`src/rtl/execution_mc.sv`:
```
// Execute stage with single-cycle ALU/branch path and an iterative radix-2 multiply/divide unit.
// Results sit in one output register handed to the LSU with a valid/ready handshake.
package execution_mc_pkg;
  typedef enum logic [3:0] {
    ALU_ADD  = 4'd0,
    ALU_SUB  = 4'd1,
    ALU_SLL  = 4'd2,
    ALU_SLT  = 4'd3,
    ALU_SLTU = 4'd4,
    ALU_XOR  = 4'd5,
    ALU_SRL  = 4'd6,
    ALU_SRA  = 4'd7,
    ALU_OR   = 4'd8,
    ALU_AND  = 4'd9
  } alu_opcode_t;
endpackage

module execution_mc
  import execution_mc_pkg::*;
#(
  parameter int XLEN  = 32,
  parameter int MD_EN = 1
) (
  input  logic              i_clk,
  input  logic              i_rst_n,
  input  logic              i_valid,
  output logic              o_ready,
  output logic              o_valid,
  input  logic              i_ready,
  input  logic              i_flush,
  input  alu_opcode_t       i_alu_opcode,
  input  logic [XLEN-1:0]   i_alu_op1,
  input  logic [XLEN-1:0]   i_alu_op2,
  input  logic              i_is_md,
  input  logic [2:0]        i_md_op,
  input  logic [4:0]        i_rd_id,
  input  logic              i_is_reg_write,
  input  logic              i_is_load,
  input  logic              i_is_store,
  input  logic              i_is_jump,
  input  logic              i_is_branch,
  input  logic [2:0]        i_branch_type,
  input  logic [2:0]        i_load_store_type,
  input  logic [XLEN-1:0]   i_jump_address,
  input  logic [XLEN-1:0]   i_store_data,
  output logic              o_branch_enable,
  output logic [XLEN-1:0]   o_branch_address,
  output logic              o_is_reg_write,
  output logic              o_is_mem_read,
  output logic              o_is_mem_write,
  output logic [4:0]        o_rd_id,
  output logic [2:0]        o_load_store_type,
  output logic [XLEN-1:0]   o_mem_address,
  output logic [XLEN-1:0]   o_mem_data,
  output logic [XLEN-1:0]   o_reg_data,
  output logic              o_dbg_state
);

  localparam int SHW = $clog2(XLEN);
  localparam int CW  = $clog2(XLEN);
  localparam logic [CW-1:0] LAST = CW'(XLEN - 1);

  typedef enum logic {S_IDLE = 1'b0, S_BUSY = 1'b1} state_t;

  state_t            state_q;
  logic              valid_q, ben_q, rw_q, mr_q, mw_q;
  logic [4:0]        rd_q;
  logic [2:0]        lst_q;
  logic [XLEN-1:0]   baddr_q, maddr_q, mdata_q, rdata_q;

  logic [2:0]        md_op_q;
  logic              md_neg_q, md_rneg_q, md_div0_q, md_rw_q;
  logic [4:0]        md_rd_q;
  logic [2:0]        md_lst_q;
  logic [XLEN-1:0]   md_b_q, md_hi_q, md_lo_q, md_hi_d, md_lo_d;
  logic [CW-1:0]     cnt_q;

  logic [XLEN-1:0]   alu_res;
  logic              taken, accept, md_go;
  logic              a_signed, b_signed, a_neg, b_neg;
  logic [XLEN-1:0]   a_mag, b_mag;
  logic [XLEN:0]     mul_sum, div_shift, div_diff;
  logic [2*XLEN-1:0] prod_fix;
  logic [XLEN-1:0]   quot, rem, md_res;

  // Handshake: an op is taken when i_valid && o_ready; a result leaves when o_valid && i_ready.
  assign o_ready = (state_q == S_IDLE) && (!valid_q || i_ready);
  assign accept  = i_valid && o_ready;
  assign md_go   = i_is_md && (MD_EN != 0);

  always_comb begin
    alu_res = '0;
    case (i_alu_opcode)
      ALU_ADD:  alu_res = i_alu_op1 + i_alu_op2;
      ALU_SUB:  alu_res = i_alu_op1 - i_alu_op2;
      ALU_SLL:  alu_res = i_alu_op1 << i_alu_op2[SHW-1:0];
      ALU_SLT:  alu_res = {{(XLEN-1){1'b0}}, $signed(i_alu_op1) < $signed(i_alu_op2)};
      ALU_SLTU: alu_res = {{(XLEN-1){1'b0}}, i_alu_op1 < i_alu_op2};
      ALU_XOR:  alu_res = i_alu_op1 ^ i_alu_op2;
      ALU_SRL:  alu_res = i_alu_op1 >> i_alu_op2[SHW-1:0];
      ALU_SRA:  alu_res = $unsigned($signed(i_alu_op1) >>> i_alu_op2[SHW-1:0]);
      ALU_OR:   alu_res = i_alu_op1 | i_alu_op2;
      ALU_AND:  alu_res = i_alu_op1 & i_alu_op2;
      default:  alu_res = '0;
    endcase
  end

  always_comb begin
    taken = 1'b0;
    if (i_is_branch) begin
      case (i_branch_type)
        3'b000:  taken = (alu_res == '0);
        3'b001:  taken = (alu_res != '0);
        3'b100:  taken = $signed(i_alu_op1) < $signed(i_alu_op2);
        3'b101:  taken = $signed(i_alu_op1) >= $signed(i_alu_op2);
        3'b110:  taken = i_alu_op1 < i_alu_op2;
        3'b111:  taken = i_alu_op1 >= i_alu_op2;
        default: taken = 1'b0;
      endcase
    end
    if (i_is_jump) taken = 1'b1;
  end

  // The MD unit works on magnitudes; signs are reapplied on the final cycle.
  always_comb begin
    a_signed = (i_md_op != 3'b011) && (i_md_op != 3'b101) && (i_md_op != 3'b111);
    b_signed = a_signed && (i_md_op != 3'b010);
    a_neg    = a_signed && i_alu_op1[XLEN-1];
    b_neg    = b_signed && i_alu_op2[XLEN-1];
    a_mag    = a_neg ? -i_alu_op1 : i_alu_op1;
    b_mag    = b_neg ? -i_alu_op2 : i_alu_op2;
  end

  always_comb begin
    mul_sum   = {1'b0, md_hi_q} + (md_lo_q[0] ? {1'b0, md_b_q} : '0);
    div_shift = {md_hi_q, md_lo_q[XLEN-1]};
    div_diff  = div_shift - {1'b0, md_b_q};
    if (md_op_q[2]) begin
      if (!div_diff[XLEN]) begin
        md_hi_d = div_diff[XLEN-1:0];
        md_lo_d = {md_lo_q[XLEN-2:0], 1'b1};
      end else begin
        md_hi_d = div_shift[XLEN-1:0];
        md_lo_d = {md_lo_q[XLEN-2:0], 1'b0};
      end
    end else begin
      md_hi_d = mul_sum[XLEN:1];
      md_lo_d = {mul_sum[0], md_lo_q[XLEN-1:1]};
    end
  end

  always_comb begin
    prod_fix = md_neg_q ? -{md_hi_d, md_lo_d} : {md_hi_d, md_lo_d};
    quot     = md_div0_q ? '1 : (md_neg_q ? -md_lo_d : md_lo_d);
    rem      = md_rneg_q ? -md_hi_d : md_hi_d;
    case (md_op_q)
      3'b000:                 md_res = prod_fix[XLEN-1:0];
      3'b001, 3'b010, 3'b011: md_res = prod_fix[2*XLEN-1:XLEN];
      3'b100, 3'b101:         md_res = quot;
      default:                md_res = rem;
    endcase
  end

  always_ff @(posedge i_clk or negedge i_rst_n) begin
    if (!i_rst_n) begin
      state_q   <= S_IDLE;
      valid_q   <= 1'b0;
      ben_q     <= 1'b0;
      rw_q      <= 1'b0;
      mr_q      <= 1'b0;
      mw_q      <= 1'b0;
      rd_q      <= '0;
      lst_q     <= '0;
      baddr_q   <= '0;
      maddr_q   <= '0;
      mdata_q   <= '0;
      rdata_q   <= '0;
      md_op_q   <= '0;
      md_neg_q  <= 1'b0;
      md_rneg_q <= 1'b0;
      md_div0_q <= 1'b0;
      md_rw_q   <= 1'b0;
      md_rd_q   <= '0;
      md_lst_q  <= '0;
      md_b_q    <= '0;
      md_hi_q   <= '0;
      md_lo_q   <= '0;
      cnt_q     <= '0;
    end else if (i_flush) begin
      state_q <= S_IDLE;
      valid_q <= 1'b0;
      ben_q   <= 1'b0;
    end else begin
      case (state_q)
        S_IDLE: begin
          if (accept && md_go) begin
            state_q   <= S_BUSY;
            valid_q   <= 1'b0;
            ben_q     <= 1'b0;
            cnt_q     <= '0;
            md_op_q   <= i_md_op;
            md_neg_q  <= a_neg ^ b_neg;
            md_rneg_q <= a_neg;
            md_div0_q <= (i_alu_op2 == '0);
            md_rw_q   <= i_is_reg_write;
            md_rd_q   <= i_rd_id;
            md_lst_q  <= i_load_store_type;
            md_hi_q   <= '0;
            md_b_q    <= i_md_op[2] ? b_mag : a_mag;
            md_lo_q   <= i_md_op[2] ? a_mag : b_mag;
          end else if (accept) begin
            // With MD disabled an MD op lands here and writes 0 with no side effects.
            valid_q <= 1'b1;
            ben_q   <= taken && !i_is_md;
            baddr_q <= i_jump_address;
            rw_q    <= i_is_reg_write || (i_is_load && !i_is_md);
            mr_q    <= i_is_load && !i_is_md;
            mw_q    <= i_is_store && !i_is_md;
            rd_q    <= i_rd_id;
            lst_q   <= i_load_store_type;
            maddr_q <= ((i_is_load || i_is_store) && !i_is_md) ? alu_res : '0;
            mdata_q <= (i_is_store && !i_is_md) ? i_store_data : '0;
            rdata_q <= (i_is_reg_write && !i_is_load && !i_is_md) ? alu_res : '0;
          end else if (valid_q && i_ready) begin
            valid_q <= 1'b0;
            ben_q   <= 1'b0;
          end
        end
        S_BUSY: begin
          md_hi_q <= md_hi_d;
          md_lo_q <= md_lo_d;
          cnt_q   <= cnt_q + 1'b1;
          if (cnt_q == LAST) begin
            state_q <= S_IDLE;
            valid_q <= 1'b1;
            ben_q   <= 1'b0;
            baddr_q <= '0;
            rw_q    <= md_rw_q;
            mr_q    <= 1'b0;
            mw_q    <= 1'b0;
            rd_q    <= md_rd_q;
            lst_q   <= md_lst_q;
            maddr_q <= '0;
            mdata_q <= '0;
            rdata_q <= md_rw_q ? md_res : '0;
          end
        end
        default: state_q <= S_IDLE;
      endcase
    end
  end

  assign o_valid           = valid_q;
  assign o_branch_enable   = ben_q;
  assign o_branch_address  = baddr_q;
  assign o_is_reg_write    = rw_q;
  assign o_is_mem_read     = mr_q;
  assign o_is_mem_write    = mw_q;
  assign o_rd_id           = rd_q;
  assign o_load_store_type = lst_q;
  assign o_mem_address     = maddr_q;
  assign o_mem_data        = mdata_q;
  assign o_reg_data        = rdata_q;
  assign o_dbg_state       = (state_q == S_BUSY);

endmodule

```
`config.mk`:
```
export PLATFORM = ihp-sg13g2
export DESIGN_NAME = execution_mc
export DESIGN_NICKNAME = d
export VERILOG_FILES = /design/src/rtl/execution_mc.sv
export SDC_FILE = /design/constraint.sdc
export NUM_CORES = 1
export LEC_CHECK = 0
export ABC_AREA = 0
export BUFFER_PORTS_ARGS = -buffer_cell sg13g2_buf_4
export CAP_MARGIN = 20
export CELL_PAD_IN_SITES_DETAIL_PLACEMENT = 0
export CELL_PAD_IN_SITES_GLOBAL_PLACEMENT = 1
export CORE_MARGIN = 22
export CORE_UTILIZATION = 48
export CTS_BUF_LIST = sg13g2_buf_8
export DETAILED_ROUTE_END_ITERATION = 7
export PLACE_DENSITY_LB_ADDON = 0.3
export SYNTH_ARGS = -nofsm -noshare
export SYNTH_HDL_FRONTEND = slang
export SYNTH_SLANG_ARGS = --single-unit
export TNS_END_PERCENT = 10
```
`constraint.sdc`:
```
create_clock -name i_clk -period 4.3 [get_ports i_clk]
set_input_delay 0.215 -clock i_clk [delete_from_list [all_inputs] [get_ports i_clk]]
set_output_delay 0.215 -clock i_clk [all_outputs]
set_load 0.03 [all_outputs]
```
# Yosys cells after proc, flatten, opt, wreduce, memory -nomap -nowiden
# Index checks and enable logic that the tools add are counted.
# classes
add_sub_neg,10
magnitude_cmp,4
n_eq_ne,30
shift,3
muxes,75
bitwise,6
n_reduce_logical,33
# op_table
cell,count
$mux 32,27
$pmux 32 s2,6
$pmux 32 s10,1
$neg 32->32,4
$pmux 32 s3,1
$ge 32x32->1,2
$logic_not 32->1,2
$lt 32x32->1,2
$mux 64,1
$neg 64->64,1
$add 32x32->33,1
$sub 33x32->33,1
$add 32x32->32,1
$and 32x32->32,1
$or 32x32->32,1
$reduce_bool 32->1,1
$shl 32x5->32,1
$shr 32x5->32,1
$sshr 32x5->32,1
$sub 32x32->32,1
$xor 32x32->32,1
$mux 1,22
$mux 5,4
$pmux 5 s2,2
other kinds (30),75
# word_totals
regBits,258
output_inout_bits,143
elab_cells,184

# Depth between registers and ports, before layout
# Gate-level depths: netlist (run 1).
# logic_depth
depth_word,11
depth_mapped,27

# Least setup slack after synthesis (run 1)
# No wires, ideal clock.
# synth_path
path_type,register -> register
start,reg md_b_q[15]
end,reg rdata_q[30] (netlist: o_reg_data[30])
setup_ns,0.125
arrival_ns,2.990
required_ns,4.175
setup_slack_ns,1.185
stages_incl_launch_ff,27
path_cell_list,dfrbpq_1 buf_8 xor2_1 or4_1 buf_2 or2_1 buf_2 nor2_1 and4_1 o21ai_1 nand3_1 mux2_1 buf_8 and2_1 a221oi_1 buf_2 nand4_1 buf_2 nor4_2 buf_8 nand3_1 buf_4 or3_1 o21ai_1 xnor2_1 a221oi_1 o21ai_1
# synth_between
elab_chain_len,10
# synth_lines
item,line_no,rtl
start: declaration,75,"logic [XLEN-1:0] md_b_q, md_hi_q, md_lo_q, md_hi_d, md_lo_d;"
start signal: assignment,209,md_b_q <= i_md_op[2] ? b_mag : a_mag;
$sub 33x32->33,137,"div_diff = div_shift - {1'b0, md_b_q};"
$mux 1,139,if (!div_diff[XLEN]) begin
$mux 32,138,if (md_op_q[2]) begin
$neg 32->32,154,quot = md_div0_q ? '1 : (md_neg_q ? -md_lo_d : md_lo_d);
$mux 32 (2 in series),154,
$pmux 32 s3 *,156,case (md_op_q)
$mux 32 *,245,rdata_q <= md_rw_q ? md_res : '0;
$mux 32 *,233,if (cnt_q == LAST) begin
$pmux 32 s2 *,194,case (state_q)
end signal: assignment,223,rdata_q <= (i_is_reg_write && !i_is_load && !i_is_md) ? alu_res : '0;
end signal: assignment,245,
end: declaration,69,"logic [XLEN-1:0] baddr_q, maddr_q, mdata_q, rdata_q;"
# Every way passes the cells marked *; elsewhere a longest branch is shown, timed or not. The select of a mux whose other input is x is not followed.
# A chain may end at the register's enable or synchronous reset.

# Final worst setup path (run 1)
# layout_path
start,reg md_hi_q[14]
end,reg rdata_q[5] (netlist: o_reg_data[5])
# layout_between
elab_chain_len,10
# layout_lines
item,line_no,rtl
start: declaration,75,
start signal: assignment,230,md_hi_q <= md_hi_d;
$sub 33x32->33 *,137,
$mux 1,139,
$mux 32,138,
$neg 32->32,154,
$mux 32 (2 in series),154,
$pmux 32 s3 *,156,
$mux 32 *,245,
$mux 32 *,233,
$pmux 32 s2 *,194,
# Marked as above.

==> results of run 1 <==
==> worst min-delay path by stage <==
stage           endpoint       from  cells past startpoint  slack (ns)
2_1_floorplan   cnt_q[4]   cnt_q[4]                      2        0.26
3_3_place_gp   md_rneg_q  md_rneg_q                      2        0.27
3_5_place_dp    cnt_q[4]   cnt_q[4]                      2        0.27
4_1_cts          o_valid    i_flush                      2        0.02
5_1_grt          o_valid    i_flush                      2        0.01
6_report         o_valid    i_flush                      2        0.07
==> worst register-to-register path: cells and delay by family, from the launching register on <==
kind / cells / stage delay, ns
multiplexers: 1 / 0.25
AND/OR/NAND/NOR: 8 / 1.58
XOR/XNOR: 2 / 0.21
AO/OA/AOI/OAI: 6 / 1.07
buffers and inverters: 3 / 0.56
flip-flops: 1 / 0.25
==> cell families after synthesis <==
family | Yosys count | share of synthesized area [%]
AO/OA/AOI/OAI | 1230 | 22.0
flip-flops | 258 | 22.5
AND/OR/NAND/NOR | 1754 | 27.0
XOR/XNOR | 295 | 7.61
buffers and inverters | 860 | 11.5
multiplexers | 260 | 9.48
==> flip-flops by register name, indices dropped and copies added, names as in the netlist <==
signal / flops
o_is_reg_write: 1
md_neg_q: 1
md_lst_q: 3
md_rd_q: 5
md_op_q: 3
o_branch_enable: 1
md_rw_q: 1
md_hi_q: 32
o_rd_id: 5
o_valid: 1
o_is_mem_write: 1
o_reg_data: 32
md_lo_q: 32
o_mem_data: 32
o_dbg_state: 1
md_rneg_q: 1
o_branch_address: 32
o_mem_address: 32
md_div0_q: 1
md_b_q: 32
o_load_store_type: 3
cnt_q: 5
o_is_mem_read: 1
==> per-layer routing <==
layer,vias to the layer above,GRT usage (%)
Metal2,16700,36.9
Metal3,1739,21.8
Metal1,16700,-
Metal5,-,0
Metal4,39,0.888
==> power groups by stage <==
stage	Clock [W]	Sequential, W	Combinational, W
after global routing	0.00161	0.00448	0.00750
after global placement	0	0.00444	0.00669
after floorplan	0	0.00441	0.00501
after detailed placement	0	0.00444	0.00672
final	0.00153	0.00442	0.00688
after CTS	0.00152	0.00441	0.00676
==> area by class of cell <==
cell class / count / area, sq um / share of cell area, %
clock buffer: 49 / 1160 / 1.91
timing repair buffer: 829 / 8240 / 13.6
inverter: 229 / 1250 / 2.07
sequential: 258 / 12600 / 20.9
clock inverter: 6 / 50.8 / 0.0840
multi-input combinational: 3539 / 37200 / 61.4
==> through the flow <==
step                total power (W)  instances
floorplan                   0.00942       4657
global placement             0.0111       4850
detailed placement           0.0112       4850
CTS                          0.0127       4905
global route                 0.0136       4910
finish                       0.0128       4910
==> cell usage in the layout (no fill, tap or decap), types with 10 or more instances in the layout <==
cell and count:
inv_1 229, mux2_1 229, and4_1 21, or3_1 23, nand2b_1 105, nor4_2 10
and2_1 99, nand3b_1 22, xor2_1 81, nand3_1 142, or4_1 23, a21o_1 64
nand2_1 477, xnor2_1 214, or2_1 54, a22oi_1 203, and3_1 32, a221oi_1 110
mux4_1 31, nor2_1 420, nor3_1 95, dfrbpq_1 258, nor2b_1 109, buf_1 520
a21oi_1 343, buf_8 51, nand4_1 63, nor4_1 50, o21ai_1 508, buf_4 301
==> synthesized netlist by cell type <==
master / n / area (sq um)
mux2_1: 229 / 4150
nor3_1: 95 / 862
and3_1: 33 / 419
buf_16: 1 / 45.4
nand2_2: 1 / 10.9
buf_4: 26 / 377
a221oi_1: 110 / 1600
buf_1: 478 / 3470
nand2b_2: 1 / 14.5
or3_1: 23 / 292
and4_1: 21 / 305
mux4_1: 31 / 1180
nand4_1: 63 / 686
inv_1: 225 / 1220
xor2_1: 81 / 1180
xnor2_1: 214 / 3110
nand3b_1: 22 / 279
buf_8: 13 / 307
nor4_2: 10 / 218
nand2b_1: 105 / 953
or4_1: 23 / 334
nor3_2: 3 / 49.0
nor2b_1: 109 / 989
or2_1: 54 / 490
nand2_1: 477 / 3460
nor2b_2: 1 / 12.7
nor2_2: 2 / 21.8
buf_2: 113 / 1030
nand3_1: 142 / 1290
and2_1: 99 / 898
dfrbpq_1: 258 / 12600
nor4_1: 50 / 544
a21oi_1: 343 / 3110
a22oi_1: 203 / 2200
a21o_1: 64 / 813
inv_2: 4 / 29.0
a21oi_2: 2 / 29.0
nor2_1: 420 / 3050
o21ai_1: 508 / 4610
==> repair_timing <==
action	CTS	global route
hold buffers	0	0
setup buffers	0	5
resized for setup	0	2
endpoints found under the setup margin	0	15
==> metrics.csv, run 1 <==
stage,metric,value,unit
setup_path,startpoint,md_hi_q[14],
pwr,power_frac_clock,11.9,%
sta,rsz0062_at_grt,yes,
setup_path,cp_common_cell,o21ai_1,
pwr,p_seq_share,34.4,%
detailed_routing,wl_metal2,85300,um
sta,slew_headroom,71.0,%
die,design.core.area,116000,sq um
setup_path,critPathLaunchType,register,
logic_synthesis,synth_nets,4814,
finish,design_area,60500,sq um
sta,finalSetupViolCount,0,
sta,final_max_slew_viol_count,0,
clocking,cts_max_path_buffers,3,
setup_path,timing.critical_path.cells,buf_1 -> xor2_1 -> or4_1 -> or2_1 -> nor2_1 -> and4_1 -> o21ai_1 -> nand3_1 -> mux2_1 -> buf_1 -> a21o_1 -> nor4_2 -> nand3b_1 -> buf_1 -> or2_1 -> o21ai_1 -> xnor2_1 -> o21ai_1 -> a22oi_1 -> o21ai_1,
logic_synthesis,synth_cell_types,39,
pwr,power_switching,0.00537,W
sta,final.setup.tns,0,ns
setup_path,worstSetupPathDepth,20,
clocking,numCtsBuffers,43,
sta,fin_crit_sh,94.5,%
sta,fin_ws,0.236,ns
pwr,irDropWorstVdd,10.0,mV
sta,finalCriticalPeriod,4.06,ns
detailed_routing,dr.pass1.iters,5,
die,num_io_pins,300,
finish,drive_gt1_share,7.84,%
global_route,grt_max_degree,9,
detailed_routing,drc,0,
global_route,track_usage,14.5,%
setup_path,slowest_stage,nand3b_1,
logic_synthesis,syn_inst,4657,
sta,fin_skew,0.0160,ns
finish,utilization,52.0,%
logic_synthesis,syn-cell-area,56300,sq um
setup_path,path_buf_inv,3,
finish,fin_nets,5057,
setup_path,cp_top_family,simple AND/OR/NAND/NOR gates,
die,die_w,386,um
sta,worstMarginPinSlew,0.726,ns
logic_synthesis,seq_area_frac_synth,22.5,%
detailed_routing,initialDrtViolationCount,3173,
clocking,cts-htree-levels,3,
die,die_h,386,um
clocking,cts_sinks,258,
setup_path,r2r_end,o_reg_data[5],
logic_synthesis,synth-warning-count,1,
placed_design,dp_hpwl,146000,um
clocking,insertion_delay,0.31,ns
min_path,min_path_type,input pin to register,
detailed_routing,wl_per_cell,35.0,um
setup_path,r2r.worst_path.cells,20,
setup_path,required,4.46,ns
clocking,clkSlewWorstSetupHoldPaths,0.03,ns
sta,fmax,0.246,GHz
die,taps,0,
sta,finalHoldViolCount,0,
pwr,power.share.combinational,53.6,%
clocking,cts_tree,built,
setup_path,path_max_fanout,8,
placed_design,place_congestion,0.614,
detailed_routing,routed_wl,172000,um
setup_path,r2r_slack,0.24,ns
detailed_routing,vias_per_cell,7.16,
finish,fill_cells,7233,
global_route,antenna_found_initial,0,
setup_path,critPathKind,register to register,
detailed_routing,ant_nets,0,
placed_design,io_buffers,299,
detailed_routing,dr_wl_metal4,14500,um
global_route,grt_pass1_wl,250000,um
die,start_util,48.3,%
pwr,power.internal,0.00746,W
outcome,status,"finished, final reports clean",
setup_path,cpPeakStageDelay,0.32,ns
sta,holdWs,0.0711,ns
logic_synthesis,synth_seq_cells,258,
setup_path,cp_data_arrival_time,4.23,ns
finish,antennaDiodeCount,0,
global_route,grt_pass1_vias,33100,
pwr,swShare,41.9,%
setup_path,critPathCapture,o_reg_data[5],
pwr,p_per_area,212,nW/um^2
die,die_area,149000,sq um
placed_design,postPlaceCellArea,59200,sq um
setup_path,r2r_start,md_hi_q[14],
detailed_routing,wl_metal3,71900,um
sta,drv_fanout,0,
pwr,power_leakage,3730,nW
finish,area_delta_synth_final,7.51,%
die,rows,90,
clocking,clockRootBuffer,buf_8,
global_route,grt_overflow,0,
run,max_cap_violations,0,
detailed_routing,routed-via-count,35100,
detailed_routing,top_layer_used,Metal5,
logic_synthesis,synth.avg_cell_area,12.1,sq um
placed_design,place_ws,0.195,ns
setup_path,endpoint_kind,register,
Note: power is estimated with default switching activity, not from simulation.
==> run 2, diff against run 1 <==
CORE_UTILIZATION = 44   (was 48)
CTS_CLUSTER_DIAMETER = 50   (was not set)
HOLD_SLACK_MARGIN = 0.12   (was not set)
clock period = 3.35 ns   (was 4.3 ns; I/O delays follow)
==> metrics.csv, run 2 (synthesis results as in run 1) <==
stage,metric,value,unit
setup_path,cp_data_arrival_time,3.56,ns
clocking,clockRootBuffer,buf_8,
detailed_routing,routed_wl,177000,um
setup_path,path_buf_inv,5,
finish,drive_gt1_share,10.4,%
die,start_util,44.4,%
setup_path,worstSetupPathDepth,23,
detailed_routing,dr.pass1.iters,5,
sta,final_max_slew_viol_count,0,
detailed_routing,drc,0,
sta,slew_headroom,66.6,%
detailed_routing,vias_per_cell,6.82,
setup_path,timing.critical_path.cells,nand2b_1 -> a21oi_1 -> a21o_1 -> a221oi_1 -> buf_2 -> nor4_2 -> nor4_2 -> buf_4 -> nand3_1 -> mux2_2 -> buf_8 -> and2_1 -> a221oi_1 -> nand4_1 -> buf_2 -> or4_1 -> buf_8 -> or2_1 -> o21ai_1 -> xnor2_1 -> a221oi_1 -> nand2b_1 -> a22oi_1,
pwr,power_leakage,4170,nW
sta,worstMarginPinSlew,0.837,ns
clocking,numCtsBuffers,60,
setup_path,cp_top_family,simple AND/OR/NAND/NOR gates,
clocking,cts-htree-levels,3,
sta,fin_crit_sh,101,%
global_route,grt_pass1_wl,259000,um
die,die_h,402,um
clocking,insertion_delay,0.32,ns
detailed_routing,initialDrtViolationCount,2929,
sta,rsz0062_at_grt,yes,
setup_path,startpoint,md_b_q[22],
die,rows,94,
finish,fin_nets,5468,
clocking,cts_tree,built,
die,num_io_pins,300,
finish,antennaDiodeCount,0,
finish,most-common-layout-cells,"buf_1 (741), o21ai_1 (508), nand2_1 (475)",
global_route,grt_max_degree,9,
die,die_area,161000,sq um
setup_path,critPathKind,register to register,
setup_path,r2r.worst_path.cells,23,
die,design.core.area,127000,sq um
die,die_w,402,um
setup_path,slowest_stage,a221oi_1,
global_route,grt_overflow,0,
global_route,track_usage,13.9,%
placed_design,dp_hpwl,149000,um
placed_design,place_congestion,0.617,
sta,finalSetupViolCount,2,
min_path,min_path_type,input pin to register,
placed_design,io_buffers,299,
setup_path,r2r_start,md_b_q[22],
setup_path,cp_common_cell,a221oi_1,
sta,final.setup.tns,-0.0371,ns
outcome,status,"finished, violations left",
setup_path,r2r_end,o_reg_data[16],
pwr,irDropWorstVdd,6.72,mV
setup_path,path_max_fanout,6,
outcome,failed_checks,setup timing,
finish,final_common_cell,buf_1,
sta,fin_ws,-0.0259,ns
finish,area_delta_synth_final,16.3,%
finish,fill_cells,7735,
clocking,clkSlewWorstSetupHoldPaths,0.03,ns
setup_path,r2r_slack,-0.03,ns
clocking,cts_sinks,258,
global_route,grt_use_metal3,20.7,%
global_route,antenna_found_initial,0,
sta,fmax,0.296,GHz
sta,finalCriticalPeriod,3.38,ns
sta,drv_fanout,0,
global_route,grt_use_metal4,1.46,%
detailed_routing,routed-via-count,36500,
setup_path,critPathCapture,o_reg_data[16],
clocking,cts_max_path_buffers,3,
global_route,busiest_layer,Metal2,
die,taps,0,
detailed_routing,ant_nets,0,
setup_path,critPathLaunchType,register,
finish,multi_input_area,37300,sq um
setup_path,endpoint_kind,register,
global_route,metal2_usage,34.7,%
detailed_routing,wl_per_cell,33.2,um
finish,regArea,12700,sq um
sta,finalHoldViolCount,0,
sta,holdWs,0.224,ns
finish,utilization,51.6,%
setup_path,required,3.54,ns
pwr,p_per_area,277,nW/um^2
global_route,grt_pass1_vias,34800,
setup_path,cpPeakStageDelay,0.31,ns
run,max_cap_violations,0,
sta,fin_skew,0.0187,ns
## run 2: changes by cell type in the layout (fill, tap and decap cells not counted), moves of 5 or more
cell,before,now
dfrbpq_2,0,10
buf_4,301,315
buf_8,51,82
inv_8,1,6
nor4_2,10,16
inv_4,1,9
buf_1,520,741
dfrbpq_1,258,248
dlygate4sd3_1,0,83
inv_2,4,13
buf_2,6,76
nor4_1,50,44
## run 2: through the flow
step	instance area [sq um]	instances	setup slack (ns)	power [W]
2_1_floorplan	56300	4657	0.235	0.0121
3_3_place_gp	61400	5113	-0.129	0.0148
3_5_place_dp	61400	5113	-0.165	0.0149
4_1_cts	65000	5314	0.00303	0.0178
5_1_grt	65400	5352	-0.297	0.0192
6_report	65400	5352	-0.0259	0.0182
## run 2: power breakdown
group / switching, W / internal (W)
Combinational: 0.00579 / 0.00391
Sequential: 0.000476 / 0.00518
Clock: 0.00109 / 0.00169
## run 2: per-layer routing
layer   vias up  wire (um)  share of wire, %
Metal1    17500          -                 -
Metal2    17300      89000                50
Metal3     1642      73200                41
Metal4       40      14500               8.2
Metal5        -        721              0.41
## run 2: what timing repair did
| item | in CTS | in global routing |
|---|---|---|
| hold buffers | 83 | 0 |
| hold endpoints to repair | 90 | 0 |
| endpoints found under the setup margin | 19 | 31 |
| setup buffers | 16 | 38 |
| gates resized for setup | 28 | 31 |
| pin swaps | 23 | 45 |
## run 2: worst min-delay path by stage
stage	from	end	slack, ns	cells after the start
CTS	i_is_store	o_mem_address[27]	0.17	4
global placement	cnt_q[4]	cnt_q[4]	0.27	2
global route	i_is_store	o_mem_address[27]	0.17	4
detailed placement	cnt_q[4]	cnt_q[4]	0.28	2
finish	i_is_store	o_mem_address[27]	0.22	4
floorplan	i_rst_n	cnt_q[0]	0.26	0
## run 2: final cells by class
cell class | instances | area share, %
Timing Repair Buffer | 1223 | 18.6
Multi-Input combinational cell | 3539 | 57.0
Clock inverter | 29 | 0.452
Sequential cell | 258 | 19.3
Inverter | 229 | 1.92
Clock buffer | 74 | 2.67
## run 2: worst reg2reg max path: stages, from the launching register on
cell and delay (ns):
dfrbpq_2 0.20, nand2b_1 0.09, a21oi_1 0.06, a21o_1 0.13
a221oi_1 0.14, buf_2 0.13, nor4_2 0.04, nor4_2 0.14
buf_4 0.15, nand3_1 0.13, mux2_2 0.23, buf_8 0.10
and2_1 0.08, a221oi_1 0.18, nand4_1 0.18, buf_2 0.13
or4_1 0.24, buf_8 0.10, or2_1 0.11, o21ai_1 0.10
xnor2_1 0.08, a221oi_1 0.31, nand2b_1 0.15, a22oi_1 0.05
==> run 3, diff against run 2 <==
RECOVER_POWER = 25   (was not set)
TNS_END_PERCENT = not set   (was 10)
==> metrics.csv, run 3 (synthesis results as in run 1) <==
stage,metric,value,unit
setup_path,endpoint_kind,register,
min_path,min_path_type,input pin to register,
pwr,power_leakage,4160,nW
detailed_routing,initialDrtViolationCount,2820,
placed_design,place_congestion,0.617,
global_route,grt_max_degree,9,
setup_path,cpPeakStageDelay,0.30,ns
clocking,cts_tree,built,
run,max_cap_violations,0,
sta,finalHoldViolCount,0,
clocking,cts-htree-levels,3,
sta,finalSetupViolCount,4,
detailed_routing,drc,0,
sta,slew_headroom,67.4,%
setup_path,r2r.worst_path.cells,23,
sta,fin_skew,0.0198,ns
setup_path,path_max_fanout,6,
setup_path,cp_data_arrival_time,3.54,ns
detailed_routing,wl_per_cell,33.1,um
detailed_routing,dr.pass1.iters,7,
min_path,min_to,o_mem_address[27],
finish,fin_nets,5494,
global_route,grt_pass1_vias,34800,
sta,fin_crit_sh,100,%
die,die_w,402,um
global_route,grt_pass1_wl,259000,um
placed_design,io_buffers,299,
global_route,antenna_found_initial,0,
min_path,hp-start,i_is_store,
outcome,failed_checks,setup timing,
clocking,clockRootBuffer,buf_8,
setup_path,critPathLaunchType,register,
clocking,cts_max_path_buffers,3,
sta,finalCriticalPeriod,3.36,ns
finish,final_common_cell,buf_1,
die,taps,0,
die,num_io_pins,300,
detailed_routing,routed-via-count,36500,
global_route,track_usage,13.9,%
clocking,insertion_delay,0.32,ns
detailed_routing,vias_per_cell,6.78,
sta,holdWs,0.227,ns
setup_path,slowest_stage,a221oi_1,
finish,area_delta_synth_final,17.0,%
pwr,p_per_area,279,nW/um^2
setup_path,r2r_end,o_reg_data[16],
clocking,cts_sinks,258,
setup_path,path_buf_inv,5,
sta,final_max_slew_viol_count,0,
global_route,grt_overflow,0,
die,start_util,44.4,%
finish,drive_gt1_share,11.0,%
setup_path,cp_top_family,simple AND/OR/NAND/NOR gates,
finish,fill_cells,7706,
placed_design,place_ws,-0.165,ns
setup_path,r2r_slack,-0.009,ns
finish,antennaDiodeCount,0,
clocking,clkSlewWorstSetupHoldPaths,0.03,ns
sta,drv_fanout,0,
sta,fin_ws,-0.00872,ns
placed_design,dp_hpwl,149000,um
finish,regArea,12700,sq um
setup_path,r2r_start,md_b_q[22],
sta,fmax,0.298,GHz
detailed_routing,routed_wl,178000,um
pwr,irDropWorstVdd,6.63,mV
outcome,status,"finished, violations left",
finish,most-common-layout-cells,"buf_1 (757), o21ai_1 (508), nand2_1 (472)",
clocking,numCtsBuffers,60,
finish,multi_input_area,37400,sq um
sta,rsz0062_at_grt,yes,
sta,worstMarginPinSlew,0.817,ns
setup_path,critPathKind,register to register,
min_path,holdPathStages,4,
die,die_h,402,um
detailed_routing,ant_nets,0,
die,design.core.area,127000,sq um
setup_path,required,3.54,ns
die,die_area,161000,sq um
die,rows,94,
setup_path,timing.critical_path.cells,nand2b_1 -> a21oi_1 -> a21o_1 -> a221oi_1 -> buf_2 -> nor4_2 -> nor4_2 -> buf_4 -> buf_1 -> and3_2 -> mux2_1 -> mux2_1 -> a22oi_1 -> nand4_1 -> buf_2 -> or4_1 -> buf_8 -> or2_1 -> o21ai_1 -> xnor2_1 -> a221oi_1 -> nand2b_1 -> a22oi_1,
run 3: cell count changes in the layout (fill, tap and decap cells not counted), moves of 5 or more:
cell / change
a21oi_1: -6
a21oi_2: +6
buf_1: +16
buf_2: +7
buf_8: +5
nor2_1: -5
nor2_2: +5
run 3: stage by stage:
stage,std cells,utilization (%),total power [W],TNS (ns),area (sq um)
2_1_floorplan,4657,-,0.0121,0,56300
3_3_place_gp,5113,48.4,0.0148,-1.11,61400
3_5_place_dp,5113,48.4,0.0149,-1.85,61400
4_1_cts,5314,51.2,0.0178,0,65000
5_1_grt,5378,51.9,0.0194,-3.23,65800
6_report,5378,51.9,0.0184,-0.0247,65800
run 3: how the worst max path moves through the flow:
stage,start,to,slack [ns],cells after the start
after CTS,md_b_q[23],o_reg_data[16],0.003,21
after global placement,md_hi_q[21],o_reg_data[16],-0.13,21
final,md_b_q[22],o_reg_data[16],-0.009,23
after detailed placement,md_hi_q[21],o_reg_data[31],-0.16,22
after floorplan,md_b_q[15],o_reg_data[30],0.24,26
after global routing,md_b_q[22],o_reg_data[31],-0.25,33
run 3: layout make-up:
type | count | area share (%)
clock inverter | 29 | 0.449
multi-input combinational | 3539 | 56.8
inverter | 229 | 1.91
sequential | 258 | 19.2
clock buffer | 74 | 2.65
timing repair buffer | 1249 | 19.0
run 3: what timing repair did:
item / in CTS / in global routing
pin swaps: 23 / 81
setup buffers: 16 / 65
hold buffers: 83 / 0
endpoints found under the hold margin: 90 / 0
resized for setup: 28 / 68
setup endpoints to repair: 19 / 31
run 3: tightest hold or removal path, stage by stage:
cell and delay [ns]:
buf_4 0.06, or2_1 0.11, nand3_1 0.09, o21ai_1 0.08
run 3: routing by layer:
| metal | vias up | track usage [%] | wire (um) |
|---|---|---|---|
| Metal1 | 17600 | - | - |
| Metal2 | 17200 | 34.7 | 89200 |
| Metal3 | 1639 | 20.7 | 73200 |
| Metal4 | 48 | 1.46 | 14800 |
| Metal5 | - | 0.142 | 691 |
run 3: report_power, final:
group / internal [W] / total, W / switching [W]
sequential: 0.00518 / 0.00566 / 0.000478
clock: 0.00169 / 0.00279 / 0.00109
combinational: 0.00407 / 0.00993 / 0.00585
